`config.mk`:
```
export PLATFORM = asap7
export DESIGN_NAME = freq_meter
export DESIGN_NICKNAME = d
export VERILOG_FILES = /design/src/rtl/freq_meter.sv
export SDC_FILE = /design/constraint.sdc
export NUM_CORES = 1
export LEC_CHECK = 0
export BUFFER_PORTS_ARGS = -buffer_cell BUFx2_ASAP7_75t_R
export CAP_MARGIN = 20
export CORE_MARGIN = 2
export CORE_UTILIZATION = 45
export CORNER = BC
export CTS_CLUSTER_SIZE = 16
export DETAILED_ROUTE_END_ITERATION = 12
export PLACE_DENSITY = 0.6
export SLEW_MARGIN = 20
export SYNTH_ARGS = -nofsm -noshare
export SYNTH_HDL_FRONTEND = slang
export SYNTH_SLANG_ARGS = --single-unit
export TNS_END_PERCENT = 20
```
`constraint.sdc`:
```
# times in ps, capacitances in fF
create_clock -name clock -period 560 [get_ports clock]
set_input_delay 56 -clock clock [delete_from_list [all_inputs] [get_ports clock]]
set_output_delay 56 -clock clock [all_outputs]
set_load 2 [all_outputs]
```
`src/rtl/freq_meter.sv`:
```
//------------------------------------------------------------------------------
// freq_meter : counts rising edges of an asynchronous pulse train over a fixed
//              gate window of system clocks; one-cycle valid strobe per result.
// Revision   : 1.0
//------------------------------------------------------------------------------
`default_nettype none

module freq_meter #(
   parameter int GATE_CYCLES = 50_000_000,
   parameter int CNT_W       = 32,
   parameter int SYNC_STAGES = 2
) (
   input  logic             clock,
   input  logic             reset,
   input  logic             sig_in,
   input  logic             start,
   input  logic             continuous,
   output logic             busy,
   output logic             valid,
   output logic [CNT_W-1:0] edge_count,
   output logic             overflow
);

   localparam int            GW        = $clog2(GATE_CYCLES);
   localparam logic [GW-1:0] GATE_LAST = GW'(GATE_CYCLES - 1);

   typedef enum logic {
      IDLE    = 1'b0,
      MEASURE = 1'b1
   } state_t;

   state_t                 state_q, state_d;
   logic [SYNC_STAGES-1:0] sync_q;
   logic                   prev_q;
   logic [GW-1:0]          gate_q, gate_d;
   logic [CNT_W-1:0]       acc_q, acc_d;
   logic                   ovf_q, ovf_d;
   logic                   valid_q, valid_d;
   logic [CNT_W-1:0]       cnt_q, cnt_d;
   logic                   of_q, of_d;

   logic                   sync_out;
   logic                   rise;
   logic                   acc_max;
   logic [CNT_W-1:0]       acc_next;
   logic                   ovf_next;

   assign sync_out = sync_q[SYNC_STAGES-1];
   assign rise     = sync_out & ~prev_q;

   // Saturating accumulate: once at all-ones the count sticks and the
   // overflow flag records that an edge was lost.
   assign acc_max  = &acc_q;
   assign acc_next = acc_max ? acc_q : acc_q + CNT_W'(rise);
   assign ovf_next = ovf_q | (acc_max & rise);

   always_ff @(posedge clock or posedge reset) begin
      if (reset) begin
         sync_q  <= '0;
         prev_q  <= 1'b0;
      end else begin
         sync_q  <= {sync_q[SYNC_STAGES-2:0], sig_in};
         prev_q  <= sync_out;
      end
   end

   always_ff @(posedge clock or posedge reset) begin
      if (reset) begin
         state_q <= IDLE;
         gate_q  <= '0;
         acc_q   <= '0;
         ovf_q   <= 1'b0;
         valid_q <= 1'b0;
         cnt_q   <= '0;
         of_q    <= 1'b0;
      end else begin
         state_q <= state_d;
         gate_q  <= gate_d;
         acc_q   <= acc_d;
         ovf_q   <= ovf_d;
         valid_q <= valid_d;
         cnt_q   <= cnt_d;
         of_q    <= of_d;
      end
   end

   always_comb begin
      state_d = state_q;
      gate_d  = gate_q;
      acc_d   = acc_q;
      ovf_d   = ovf_q;
      valid_d = 1'b0;
      cnt_d   = cnt_q;
      of_d    = of_q;
      case (state_q)
         IDLE: begin
            if (start) begin
               state_d = MEASURE;
               gate_d  = GATE_LAST;
               acc_d   = '0;
               ovf_d   = 1'b0;
            end
         end
         MEASURE: begin
            acc_d = acc_next;
            ovf_d = ovf_next;
            if (gate_q != '0) begin
               gate_d = gate_q - GW'(1);
            end else begin
               // Last sample of the window is folded straight into the result,
               // and the next window (if any) starts on the very next cycle.
               cnt_d   = acc_next;
               of_d    = ovf_next;
               valid_d = 1'b1;
               gate_d  = GATE_LAST;
               acc_d   = '0;
               ovf_d   = 1'b0;
               if (!continuous) begin
                  state_d = IDLE;
               end
            end
         end
         default: state_d = IDLE;
      endcase
   end

   assign busy       = (state_q == MEASURE);
   assign valid      = valid_q;
   assign edge_count = cnt_q;
   assign overflow   = of_q;

endmodule

`default_nettype wire

```
`asap7_excerpts/config.mk`:
```
# Some lines of asap7/config.mk
# The design's config.mk overrides what is set with ?=.
export DONT_USE_CELLS          = *x1p*_ASAP7* *xp*_ASAP7*
export DONT_USE_CELLS          += SDF* ICG*
export PLACE_DENSITY ?= 0.60
export MIN_ROUTING_LAYER       ?= M2
export MIN_CLK_ROUTING_LAYER   ?= M4
export MAX_ROUTING_LAYER       ?= M7
```
`asap7_excerpts/tech.lef`:
```
# Some lines of asap7/lef/asap7_tech_1x_201209.lef
LAYER M1
  TYPE ROUTING ;
  DIRECTION VERTICAL ;
  PITCH 0.036 ;
  WIDTH 0.018 ;
END M1
LAYER M2
  TYPE ROUTING ;
  DIRECTION HORIZONTAL ;
  WIDTH 0.018 ;
  PITCH 0.045 0.036 ;
END M2
LAYER M3
  TYPE ROUTING ;
  DIRECTION VERTICAL ;
  PITCH 0.036 ;
  WIDTH 0.018 ;
END M3
LAYER M4
  TYPE ROUTING ;
  DIRECTION HORIZONTAL ;
  PITCH 0.048 ;
  WIDTH 0.024 ;
END M4
LAYER M5
  TYPE ROUTING ;
  DIRECTION VERTICAL ;
  PITCH 0.048 ;
  WIDTH 0.024 ;
END M5
LAYER M6
  TYPE ROUTING ;
  DIRECTION HORIZONTAL ;
  PITCH 0.064 ;
  WIDTH 0.032 ;
END M6
LAYER M7
  TYPE ROUTING ;
  DIRECTION VERTICAL ;
  PITCH 0.064 ;
  WIDTH 0.032 ;
  TYPE ROUTING ;
  DIRECTION VERTICAL ;
END M7
# Some lines of asap7/lef/asap7sc7p5t_28_R_1x_220121a.lef
SITE asap7sc7p5t
  CLASS CORE ;
  SIZE 0.054 BY 0.270 ;
END asap7sc7p5t
```
`asap7_excerpts/setRC.tcl`:
```
# Some lines of asap7/setRC.tcl
# Resistance in kohm and capacitance in fF, per um of wire. Final timing uses extracted values instead.
set_layer_rc -layer M2 -resistance 4.62311E-02 -capacitance 1.84542E-01
set_layer_rc -layer M3 -resistance 3.63251E-02 -capacitance 1.53955E-01
set_layer_rc -layer M4 -resistance 2.03083E-02 -capacitance 1.89434E-01
set_layer_rc -layer M5 -resistance 1.93005E-02 -capacitance 1.71593E-01
set_layer_rc -layer M6 -resistance 1.18619E-02 -capacitance 1.76146E-01
set_layer_rc -layer M7 -resistance 1.25311E-02 -capacitance 1.47030E-01
set_wire_rc -signal -resistance 3.23151E-02 -capacitance 1.73323E-01
set_wire_rc -clock -resistance 5.13971E-02 -capacitance 1.44549E-01
```
`asap7_excerpts/cells.lib`:
```
/* An excerpt, not the whole library; the values are those that the flow read. It holds, for a
   selection of cell families, the type with the most total area after synthesis (run 1). It also
   covers part of the worst setup path after layout (run 1). Delay tables are given for some arcs of
   that path. Of an arc's conditions, only those that set its delay on the path are kept. Further
   tables are examples, with their first few index points only. All files have the units and
   conditions of the first. Other cells, attributes and tables are omitted. */
/* asap7/lib/NLDM/asap7sc7p5t_AO_RVT_FF_nldm_211120.lib.gz */
library (asap7sc7p5t_AO_RVT_FF_nldm_211120) {
  delay_model : table_lookup;
  capacitive_load_unit (1,ff);
  leakage_power_unit : "1pW";
  time_unit : "1ps";
  voltage_unit : "1V";
  input_threshold_pct_fall : 50;
  input_threshold_pct_rise : 50;
  nom_temperature : 0;
  nom_voltage : 0.77;
  output_threshold_pct_fall : 50;
  output_threshold_pct_rise : 50;
  slew_lower_threshold_pct_fall : 10;
  slew_lower_threshold_pct_rise : 10;
  slew_upper_threshold_pct_fall : 90;
  slew_upper_threshold_pct_rise : 90;
  operating_conditions (PVT_0P77V_0C) {
    process : 1;
    temperature : 0;
    voltage : 0.77;
  }
  lu_table_template (delay_template_7x7_x1) {
    variable_1 : input_net_transition;
    variable_2 : total_output_net_capacitance;
  }
  cell (AOI22x1_ASAP7_75t_R) {
    area : 0.1458;
    pin (Y) {
      direction : output;
      function : "(!A1 * !B1) + (!A1 * !B2) + (!A2 * !B1) + (!A2 * !B2)";
      max_capacitance : 46.08;
      timing () {
        related_pin : "B1";
        timing_sense : negative_unate;
        timing_type : combinational;
        when : "(!A1 * A2 * B2)";
        cell_rise (delay_template_7x7_x1) {
          index_1 ("5, 10, 20, 40, 80, 160, 320");
          index_2 ("0.72, 1.44, 2.88, 5.76, 11.52, 23.04, 46.08");
          values ( \
            "9.34232, 11.2018, 14.8912, 22.2133, 36.8009, 65.9576, 124.232", \
            "10.5773, 12.4419, 16.1565, 23.4843, 38.0849, 67.2345, 125.506", \
            "12.6833, 14.7445, 18.5666, 25.919, 40.5605, 69.7444, 128.025", \
            "15.7451, 18.2002, 22.6703, 30.6027, 45.394, 74.5729, 132.813", \
            "20.14, 23.2298, 28.5392, 38.1786, 54.736, 84.2005, 142.739", \
            "26.7339, 30.5944, 37.344, 49.2825, 68.9387, 102.392, 162.352", \
            "37.0937, 41.9994, 50.633, 65.3284, 90.0051, 130.043, 198.994" \
          );
        }
      }
    }
    pin (A1) {
      direction : input;
      capacitance : 1.19891;
    }
    pin (A2) {
      direction : input;
      capacitance : 1.33496;
    }
    pin (B1) {
      direction : input;
      capacitance : 1.10319;
    }
    pin (B2) {
      direction : input;
      capacitance : 1.24856;
    }
  }
}
/* asap7/lib/NLDM/asap7sc7p5t_INVBUF_RVT_FF_nldm_220122.lib.gz */
library (asap7sc7p5t_INVBUF_RVT_FF_nldm_211120) {
  cell (INVx1_ASAP7_75t_R) {
    area : 0.04374;
    leakage_power () {
      value : 32.6162;
    }
    pin (Y) {
      direction : output;
      function : "!A";
      max_capacitance : 46.08;
    }
    pin (A) {
      direction : input;
      capacitance : 0.683716;
    }
  }
}
/* asap7/lib/NLDM/asap7sc7p5t_OA_RVT_FF_nldm_211120.lib.gz */
library (asap7sc7p5t_OA_RVT_FF_nldm_211120) {
  cell (OA21x2_ASAP7_75t_R) {
    area : 0.10206;
    leakage_power () {
      value : 118.393;
    }
    pin (Y) {
      direction : output;
      function : "(A1 * B) + (A2 * B)";
      max_capacitance : 92.16;
    }
    pin (A1) {
      direction : input;
      capacitance : 0.618357;
    }
    pin (A2) {
      direction : input;
      capacitance : 0.64849;
    }
    pin (B) {
      direction : input;
      capacitance : 0.636321;
    }
  }
}
/* asap7/lib/NLDM/asap7sc7p5t_SIMPLE_RVT_FF_nldm_211120.lib.gz */
library (asap7sc7p5t_SIMPLE_RVT_FF_nldm_250407) {
  lu_table_template (delay_template_7x7) {
    variable_1 : input_net_transition;
    variable_2 : total_output_net_capacitance;
  }
  cell (OR4x1_ASAP7_75t_R) {
    area : 0.10206;
    cell_leakage_power : 68.2901;
    leakage_power () {
      value : 68.2901;
    }
    pin (Y) {
      direction : output;
      function : "(A) + (B) + (C) + (D)";
      max_capacitance : 46.08;
      timing () {
        related_pin : "B";
        timing_sense : positive_unate;
        timing_type : combinational;
        cell_fall (delay_template_7x7) {
          index_1 ("5, 10, 20, 40, 80, 160, 320");
          index_2 ("0.72, 1.44, 2.88, 5.76, 11.52, 23.04, 46.08");
          values ( \
            "23.7375, 26.6206, 31.3224, 39.2383, 53.3601, 80.29, 133.599", \
            "24.6858, 27.5613, 32.2623, 40.1823, 54.3012, 81.2437, 134.549", \
            "26.8262, 29.6945, 34.3977, 42.3257, 56.4516, 83.3903, 136.705", \
            "30.6761, 33.656, 38.4304, 46.4657, 60.6175, 87.5741, 140.866", \
            "36.7553, 39.7957, 44.6894, 52.8877, 67.3359, 94.4555, 147.783", \
            "47.0093, 50.2154, 55.2873, 63.6032, 78.1147, 105.36, 159.013", \
            "63.9752, 67.4709, 72.9623, 81.5975, 96.3486, 123.581, 177.147" \
          );
        }
      }
    }
    pin (A) {
      direction : input;
      capacitance : 0.65693;
    }
    pin (B) {
      direction : input;
      capacitance : 0.613645;
    }
    pin (C) {
      direction : input;
      capacitance : 0.612334;
    }
    pin (D) {
      direction : input;
      capacitance : 0.630443;
    }
  }
  cell (XNOR2x2_ASAP7_75t_R) {
    area : 0.16038;
    cell_leakage_power : 154.365;
    leakage_power () {
      value : 154.365;
    }
    pin (Y) {
      direction : output;
      function : "(A * B) + (!A * !B)";
      max_capacitance : 92.16;
    }
    pin (A) {
      direction : input;
      capacitance : 1.08224;
    }
    pin (B) {
      direction : input;
      capacitance : 1.01434;
    }
  }
}
/* asap7/lib/NLDM/asap7sc7p5t_SEQ_RVT_FF_nldm_220123.lib */
library (asap7sc7p5t_SEQ_RVT_FF_nldm_220123) {
  power_lut_template (passive_power_template_7x1) {
    variable_1 : input_transition_time;
  }
  cell (DFFASRHQNx1_ASAP7_75t_R) {
    area : 0.37908;
    leakage_power () {
      value : 190.671;
    }
    pin (QN) {
      direction : output;
      function : "IQN";
      max_capacitance : 46.08;
    }
    pin (CLK) {
      direction : input;
      capacitance : 0.503152;
      internal_power () {
        when : "(!D * !RESETN * !SETN * !QN)";
        rise_power (passive_power_template_7x1) {
          index_1 ("5, 10");
          values ( \
            "0.3345, 0.32966" \
          );
        }
      }
    }
    pin (D) {
      direction : input;
      capacitance : 0.623429;
    }
    pin (RESETN) {
      direction : input;
      capacitance : 0.802909;
    }
    pin (SETN) {
      direction : input;
      capacitance : 1.16446;
    }
    ff (IQN,IQNN) {
      clear : "!SETN";
      clocked_on : "CLK";
      next_state : "!D";
      preset : "!RESETN";
    }
  }
}
```
== The excerpt's cells in the synthesized netlist (run 1) ==
{| class="wikitable"
|+ Cells by type
! cell type !! number !! area of all instances (um^2)
|-
| DFFASRHQNx1 || 97 || 36.771
|-
| XNOR2x2 || 24 || 3.849
|-
| OA21x2 || 34 || 3.470
|-
| INVx1 || 76 || 3.324
|-
| OR4x1 || 30 || 3.062
|-
| AOI22x1 || 12 || 1.750
|-
| types not in the excerpt (31) || 324 || 34.438
|-
| all cells || 597 || 86.664
|}

== Cell delays on the worst setup path of the routed design (run 1) ==
Extracted parasitics: loads include the wires, and delays are computed at the effective capacitance, not at the whole load.

* Path kind: reg2reg
* Launch clock arrival: 49.8 ps

{| class="wikitable"
|+ Arcs
! cell type !! timing arc !! edge in and out !! input wire delay (ps) !! input slew (ps) !! fanout !! output load (fF) !! arc delay (ps)
|-
| DFFASRHQNx1 || CLK->QN || rise->fall || 0.0 || 22.0 || 8 || 7.69 || 66.0
|-
| OR4x1 || B->Y || fall->fall || 0.6 || 51.7 || 10 || 8.08 || 53.7
|-
| OR5x1 || B->Y || fall->fall || 0.6 || 48.5 || 2 || 2.12 || 41.7
|-
| OR3x1 || C->Y || fall->fall || 0.1 || 19.7 || 24 || 29.68 || 89.6
|-
| AND2x2 || A->Y || fall->fall || 7.0 || 161.5 || 9 || 11.46 || 57.2
|-
| AOI22x1 || B1->Y || fall->rise || 1.8 || 36.2 || 1 || 1.04 || 16.2
|}

* Arrival: 384.6 ps
* Required time: 597.1 ps
* Setup slack: 212.5 ps

==> run summary, run 1 <==
status: completed
vias in the first global route: 5342
Seq/Total Area, Yosys: 0.424
WL/cell: 2.21 um
CTS tree: built
compound-gate portion of the synthesized area: 0.240
setup TNS: 0 ps
WHS Path Cells: 2
FF-to-FF End: edge_count[22]$_DFFE_PP0P_
Hold EP: sync_q[0]$_DFF_PP0_
routed vias/inst: 7.54
max-slew violations: 0
CTS Hold Bufs: 1
die area: 320 um2
H-Tree Depth: 3
Hold WC Path Type: in -> reg
Final HPWL DP: 1220 um
Yosys warnings: 1
#FFs+latches synth: 97
largest family of logic cells by synthesized area: compound AO/OA/AOI/OAI gates
post-CTS sizing: 0
post-synthesis xor/xnor area fraction: 0.0518
wire length on M4: 151 um
Yosys top cell area share: 0.424
Mapped Area: 86.7 um2
Setup violations, final: 0
DR vias: 6073
post-synthesis simple-gate area fraction: 0.196
top area cells in the synthesized netlist: DFFASRHQNx1, XNOR2x2, OA21x2
fin crit share: 0.620
f_max: 2880 MHz
area grow syn2layout: 9.34%
Mapped Avg Cell Area: 0.145 um2
die height: 17.9 um
Final ANT Viol Nets: 0
final core occ: 0.508
Max clock buf depth: 2
clock sinks: 97
VDD IR max: 0.00168 V
Leak: 47.4 nW
CTS buffer count: 9
Crit Path Max Fanout: 24
gr usage total: 0.0670
critical path type: reg -> reg
fin nets: 705
Worst-Margin Slew: 224 ps
Max Cap Violations: 0
Clock Latency Late Sink: 52 ps
Required @ worst endpoint: 597 ps
gr ovfl total: 0
Tmin final: 347 ps
Clock Pin Slew Worst Setup and Hold Paths: 25 ps
crit path DAT: 385 ps
Rel. slew slack: 0.300
Starting Density: 0.464
# Post-CTS Setup Buffers: 0
Final Hold Fails: 0
port bufs: 39
I/O pin count: 40
# rows: 50
RSZ-0062 raised after global routing: no
# DRC: 0
pin count of the biggest net entering global routing: 65
post-synth top area cell: DFFASRHQNx1
Total Wirelength: 1780 um
fraction of layout cells with a size suffix above 1: 0.231
M2 WL: 795 um
Synth cell types: 37
M3 Wirelength: 812 um
CTS root buf: BUFx4
Setup crit end kind: register
Core Area: 187 um2
DRT Pass-1 Iters: 4
Synth Instances: 597
adder-cell area share of the yosys netlist: 0
Pwr Density: 5080 mW/mm2
die width: 17.9 um
first-pass GRT wire length: 2840 um
Clock Skew: 5.00 ps
Reg-to-Reg Start: acc_q[7]$_DFFE_PP0P_
drt initial violations: 255
critical path startpoint category: register
R2R Setup Slk: 213 ps
ANT cells: 0
FF-to-FF path depth: 5
Final GP Congestion: 0.580
hold path start: sig_in
[how the worst max path moves through the flow]
stage / startpoint / endpoint / cells past startpoint
final: acc_q[7]$_DFFE_PP0P_ / edge_count[22]$_DFFE_PP0P_ / 5
after CTS: acc_q[7]$_DFFE_PP0P_ / edge_count[4]$_DFFE_PP0P_ / 5
after detailed placement: acc_q[7]$_DFFE_PP0P_ / edge_count[4]$_DFFE_PP0P_ / 5
after floorplan: acc_q[9]$_DFFE_PP0P_ / edge_count[10]$_DFFE_PP0P_ / 9
after global placement: acc_q[7]$_DFFE_PP0P_ / edge_count[4]$_DFFE_PP0P_ / 5
after global routing: acc_q[7]$_DFFE_PP0P_ / edge_count[22]$_DFFE_PP0P_ / 5
[cells in the mapped netlist, drive strengths merged]
cell       number
AND2           14
AND3           17
AND4           16
AND5            8
AO21           27
AO211           1
AO22            9
AO221          17
AO32            6
AOI21          17
AOI22          12
BUF            47
DFFASRHQN      97
INV            77
NAND2          27
NAND3           2
NOR2           18
NOR3            7
OA21           34
OA211          12
OA22            5
OA31            4
OAI21          24
OAI22           6
OR2             3
OR3            24
OR4            30
OR5             7
TIEHI           1
XNOR2          24
XOR2            4
[cell families (layout without fill, tap and decap cells)]
group,after synthesis,count (layout)
compound gates,174,174
other cells,1,97
flops,97,97
xor+xnor,28,28
simple gates,173,173
buf+inv,124,136
[critical path, cell delays in order, from the launching register on]
cell	delay (ps)
DFFASRHQNx1	66
OR4x1	54
OR5x1	42
OR3x1	90
AND2x2	57
AOI22x1	16
[final cells by class]
type	count	area, um2
Tap cell	100	2.92
Fill cell	975	91.9
Tie cell	97	4.24
Sequential cell	97	36.8
Inverter	77	3.40
Multi-Input combinational cell	375	42.3
Clock inverter	5	0.437
Timing Repair Buffer	43	3.32
Clock buffer	11	1.39
[metrics by stage]
| step | instance area (um2) | cells | hold WS (ps) | setup slack (ps) | total power [mW] |
|---|---|---|---|---|---|
| final | 94.8 | 805 | 12.6 | 213 | 0.481 |
| after global routing | 94.8 | 805 | 9.31 | 205 | 0.497 |
| after floorplan | 90.9 | 693 | 30.8 | 321 | 0.317 |
| after CTS | 94.8 | 805 | 11.7 | 214 | 0.484 |
| after global placement | 92.6 | 787 | 31.4 | 218 | 0.321 |
| after detailed placement | 92.9 | 788 | 31.7 | 215 | 0.322 |
[placed cells by master, fill, tap and decap left out, types with 18 or more instances in the layout]
cell type / Yosys / layout
XNOR2x2: 24 / 24
OAI21x1: 24 / 24
NAND2x1: 26 / 26
OR4x1: 30 / 30
DFFASRHQNx1: 97 / 97
NOR2x1: 18 / 18
AO21x1: 27 / 27
TIEHIx1: 1 / 97
INVx1: 76 / 75
OA21x2: 34 / 34
OR3x1: 24 / 24
BUFx2: 29 / 40
[registers in the layout (all words and copies together), names as in the netlist]
signal      count
valid           1
busy            1
overflow        1
prev_q          1
edge_count     32
sync_q          2
gate_q         26
ovf_q           1
acc_q          32
[per-layer routing]
metal | track usage | share of wire | vias to the layer above
M7 | 0 | 0 | -
M5 | 0.0124 | 0.012 | 0
M2 | 0.174 | 0.45 | 3503
M3 | 0.122 | 0.46 | 310
M4 | 0.0187 | 0.085 | 26
M1 | - | - | 2234
M6 | 0 | 0 | 0
[power by group]
part	internal [mW]	switching, mW	total [mW]
clock	0.0687	0.0951	0.164
sequential	0.201	0.0351	0.236
combinational	0.0420	0.0389	0.0809
total	0.312	0.169	0.481
No activity file was read; power rests on OpenSTA's default activity.
==> run 2, diff against run 1 <==
--- a/config.mk
+++ b/config.mk
@@ -12,7 +12,7 @@
 export CORNER = BC
 export CTS_CLUSTER_SIZE = 16
 export DETAILED_ROUTE_END_ITERATION = 12
-export PLACE_DENSITY = 0.6
+export PLACE_DENSITY = 0.62
 export SLEW_MARGIN = 20
 export SYNTH_ARGS = -nofsm -noshare
 export SYNTH_HDL_FRONTEND = slang
==> constraint.sdc (replaced) <==
# times in ps, capacitances in fF
create_clock -name clock -period 280 [get_ports clock]
set_input_delay 28 -clock clock [delete_from_list [all_inputs] [get_ports clock]]
set_output_delay 28 -clock clock [all_outputs]
set_load 2 [all_outputs]
==> run 2 against run 1 <==
Net effect:
- largest power group unchanged
- sequential share of layout area down 1.4 points
- first-iteration DRC count fell by 25%
- fmax increased by 29%
- core utilization increased by 1.8 points
- clock power grew 96%
- clock-buffer cell count up 4
- largest cell class unchanged
- via count up 4.2%
- global-route usage rose by 0.31 points
- critical path type unchanged
- cell count grew 5.0%
- sequential power up 92%
==> run summary, run 2 (synthesis gave the netlist of run 1 again) <==
status: completed
area of the multi-input gates: 42.3 um2
Clock Latency Late Sink: 50 ps
Setup crit end kind: register
cells along the critical path: OR4x1 -> OR5x1 -> OR3x1 -> BUFx3 -> NAND2x1 -> OA22x2
CTS root buf: BUFx4
Final ANT Viol Nets: 0
vias in the first global route: 5613
routed vias/inst: 7.49
VDD IR max: 0.00335 V
Switch Pwr: 0.326 mW
gr ovfl total: 0
CP delay by family, top: simple AND/OR/NAND/NOR gates
# rows: 50
R2R Setup Slk: 11 ps
Clock Skew: 4.10 ps
Hold WC Path Type: in -> async
crit path DAT: 305 ps
post-CTS sizing: 0
RSZ-0062 raised after global routing: no
Clock Pin Slew Worst Setup and Hold Paths: 22 ps
Tmin final: 269 ps
CTS tree: built
die height: 17.9 um
f_max: 3720 MHz
port bufs: 39
Clock Power Share: 0.328
hold_ws: 3.58 ps
die area: 320 um2
Final HPWL DP: 1330 um
fin nets: 745
first-pass GRT wire length: 2950 um
CP bufs+invs: 1
CTS Hold Bufs: 5
clock sinks: 97
ANT cells: 0
pin count of the biggest net entering global routing: 41
setup TNS: 0 ps
Critical Path Max Stage Delay: 66 ps
FF-to-FF End: edge_count[25]$_DFFE_PP0P_
critical path startpoint category: register
M3 Wirelength: 871 um
Leak: 51.9 nW
Pwr Density: 9970 mW/mm2
most frequent cells in the layout: DFFASRHQNx1, TIEHIx1, INVx1, BUFx2, BUFx3
Int Power: 0.653 mW
Sequential Area: 36.8 um2
Max clock buf depth: 2
Seq pwr share: 0.461
final core occ: 0.526
area grow syn2layout: 13.3%
WL/cell: 2.20 um
Rel. slew slack: 0.673
Core Area: 187 um2
critical path type: reg -> reg
die width: 17.9 um
fraction of layout cells with a size suffix above 1: 0.272
switching share of power: 0.333
Max Cap Violations: 0
FF-to-FF path depth: 6
DR vias: 6326
Setup violations, final: 0
Comb pwr share: 0.211
H-Tree Depth: 3
Reg-to-Reg Start: acc_q[10]$_DFFE_PP0P_
fillers: 993
CTS buffer count: 9
# Post-CTS Setup Buffers: 0
drt initial violations: 191
Final GP Congestion: 0.573
I/O pin count: 40
Final Hold Fails: 0
wire length on M4: 204 um
Crit Path Max Fanout: 13
Worst-Margin Slew: 105 ps
# DRC: 0
max-slew violations: 0
gr usage total: 0.0701
fin crit share: 0.959
M2 WL: 764 um
Starting Density: 0.464
DRT Pass-1 Iters: 4
Total Wirelength: 1860 um
Required @ worst endpoint: 317 ps
Slowest-stage cell, CP: DFFASRHQNx1
-- run 2: routing by layer --
layer | part of all wire | track usage
M2 | 0.41 | 0.179
M3 | 0.47 | 0.128
M4 | 0.11 | 0.0239
M5 | 0.011 | 0.0116
M6 | 0 | 0
M7 | 0 | 0
-- run 2: worst register-to-register path, delay by kind of cell, from the launching register on --
kind                   cells  stage delay [ps]
buffers and inverters      1               32
AOI/OAI and AO/OA          1               20
and+or+nand+nor            4              139
DFF                        1               66
-- run 2: worst max-delay path by stage --
stage	startpoint	end	slack (ps)	cells past startpoint
floorplan	acc_q[9]$_DFFE_PP0P_	edge_count[10]$_DFFE_PP0P_	41	9
global placement	acc_q[10]$_DFFE_PP0P_	edge_count[16]$_DFFE_PP0P_	22	6
detailed placement	acc_q[10]$_DFFE_PP0P_	edge_count[25]$_DFFE_PP0P_	19	6
CTS	acc_q[10]$_DFFE_PP0P_	edge_count[25]$_DFFE_PP0P_	15	6
global route	acc_q[10]$_DFFE_PP0P_	edge_count[25]$_DFFE_PP0P_	9	6
finish	acc_q[10]$_DFFE_PP0P_	edge_count[25]$_DFFE_PP0P_	11	6
-- run 2: final cells by class --
class                      count  area share
inverter                      77      0.0346
tie                           97      0.0432
multi-input combinational    375       0.431
clock inverter                 1    0.000891
sequential                    97       0.374
tap                          100      0.0297
timing repair buffer          83      0.0690
clock buffer                  15      0.0175
-- run 2: power by group through the flow --
stage	clock, mW	combinational, mW	sequential (mW)
floorplan	0	0.172	0.462
global placement	0	0.201	0.462
detailed placement	0	0.203	0.463
CTS	0.327	0.205	0.451
global route	0.342	0.215	0.455
finish	0.321	0.206	0.452
-- run 2: per-stage QoR --
stage	cells	setup WS [ps]	area (um2)	power, mW
global route	845	8.71	98.2	1.01
CTS	844	14.9	98.1	0.983
detailed placement	823	18.8	96.0	0.665
finish	845	11.4	98.2	0.979
floorplan	693	40.6	90.9	0.634
global placement	823	21.6	96.0	0.662
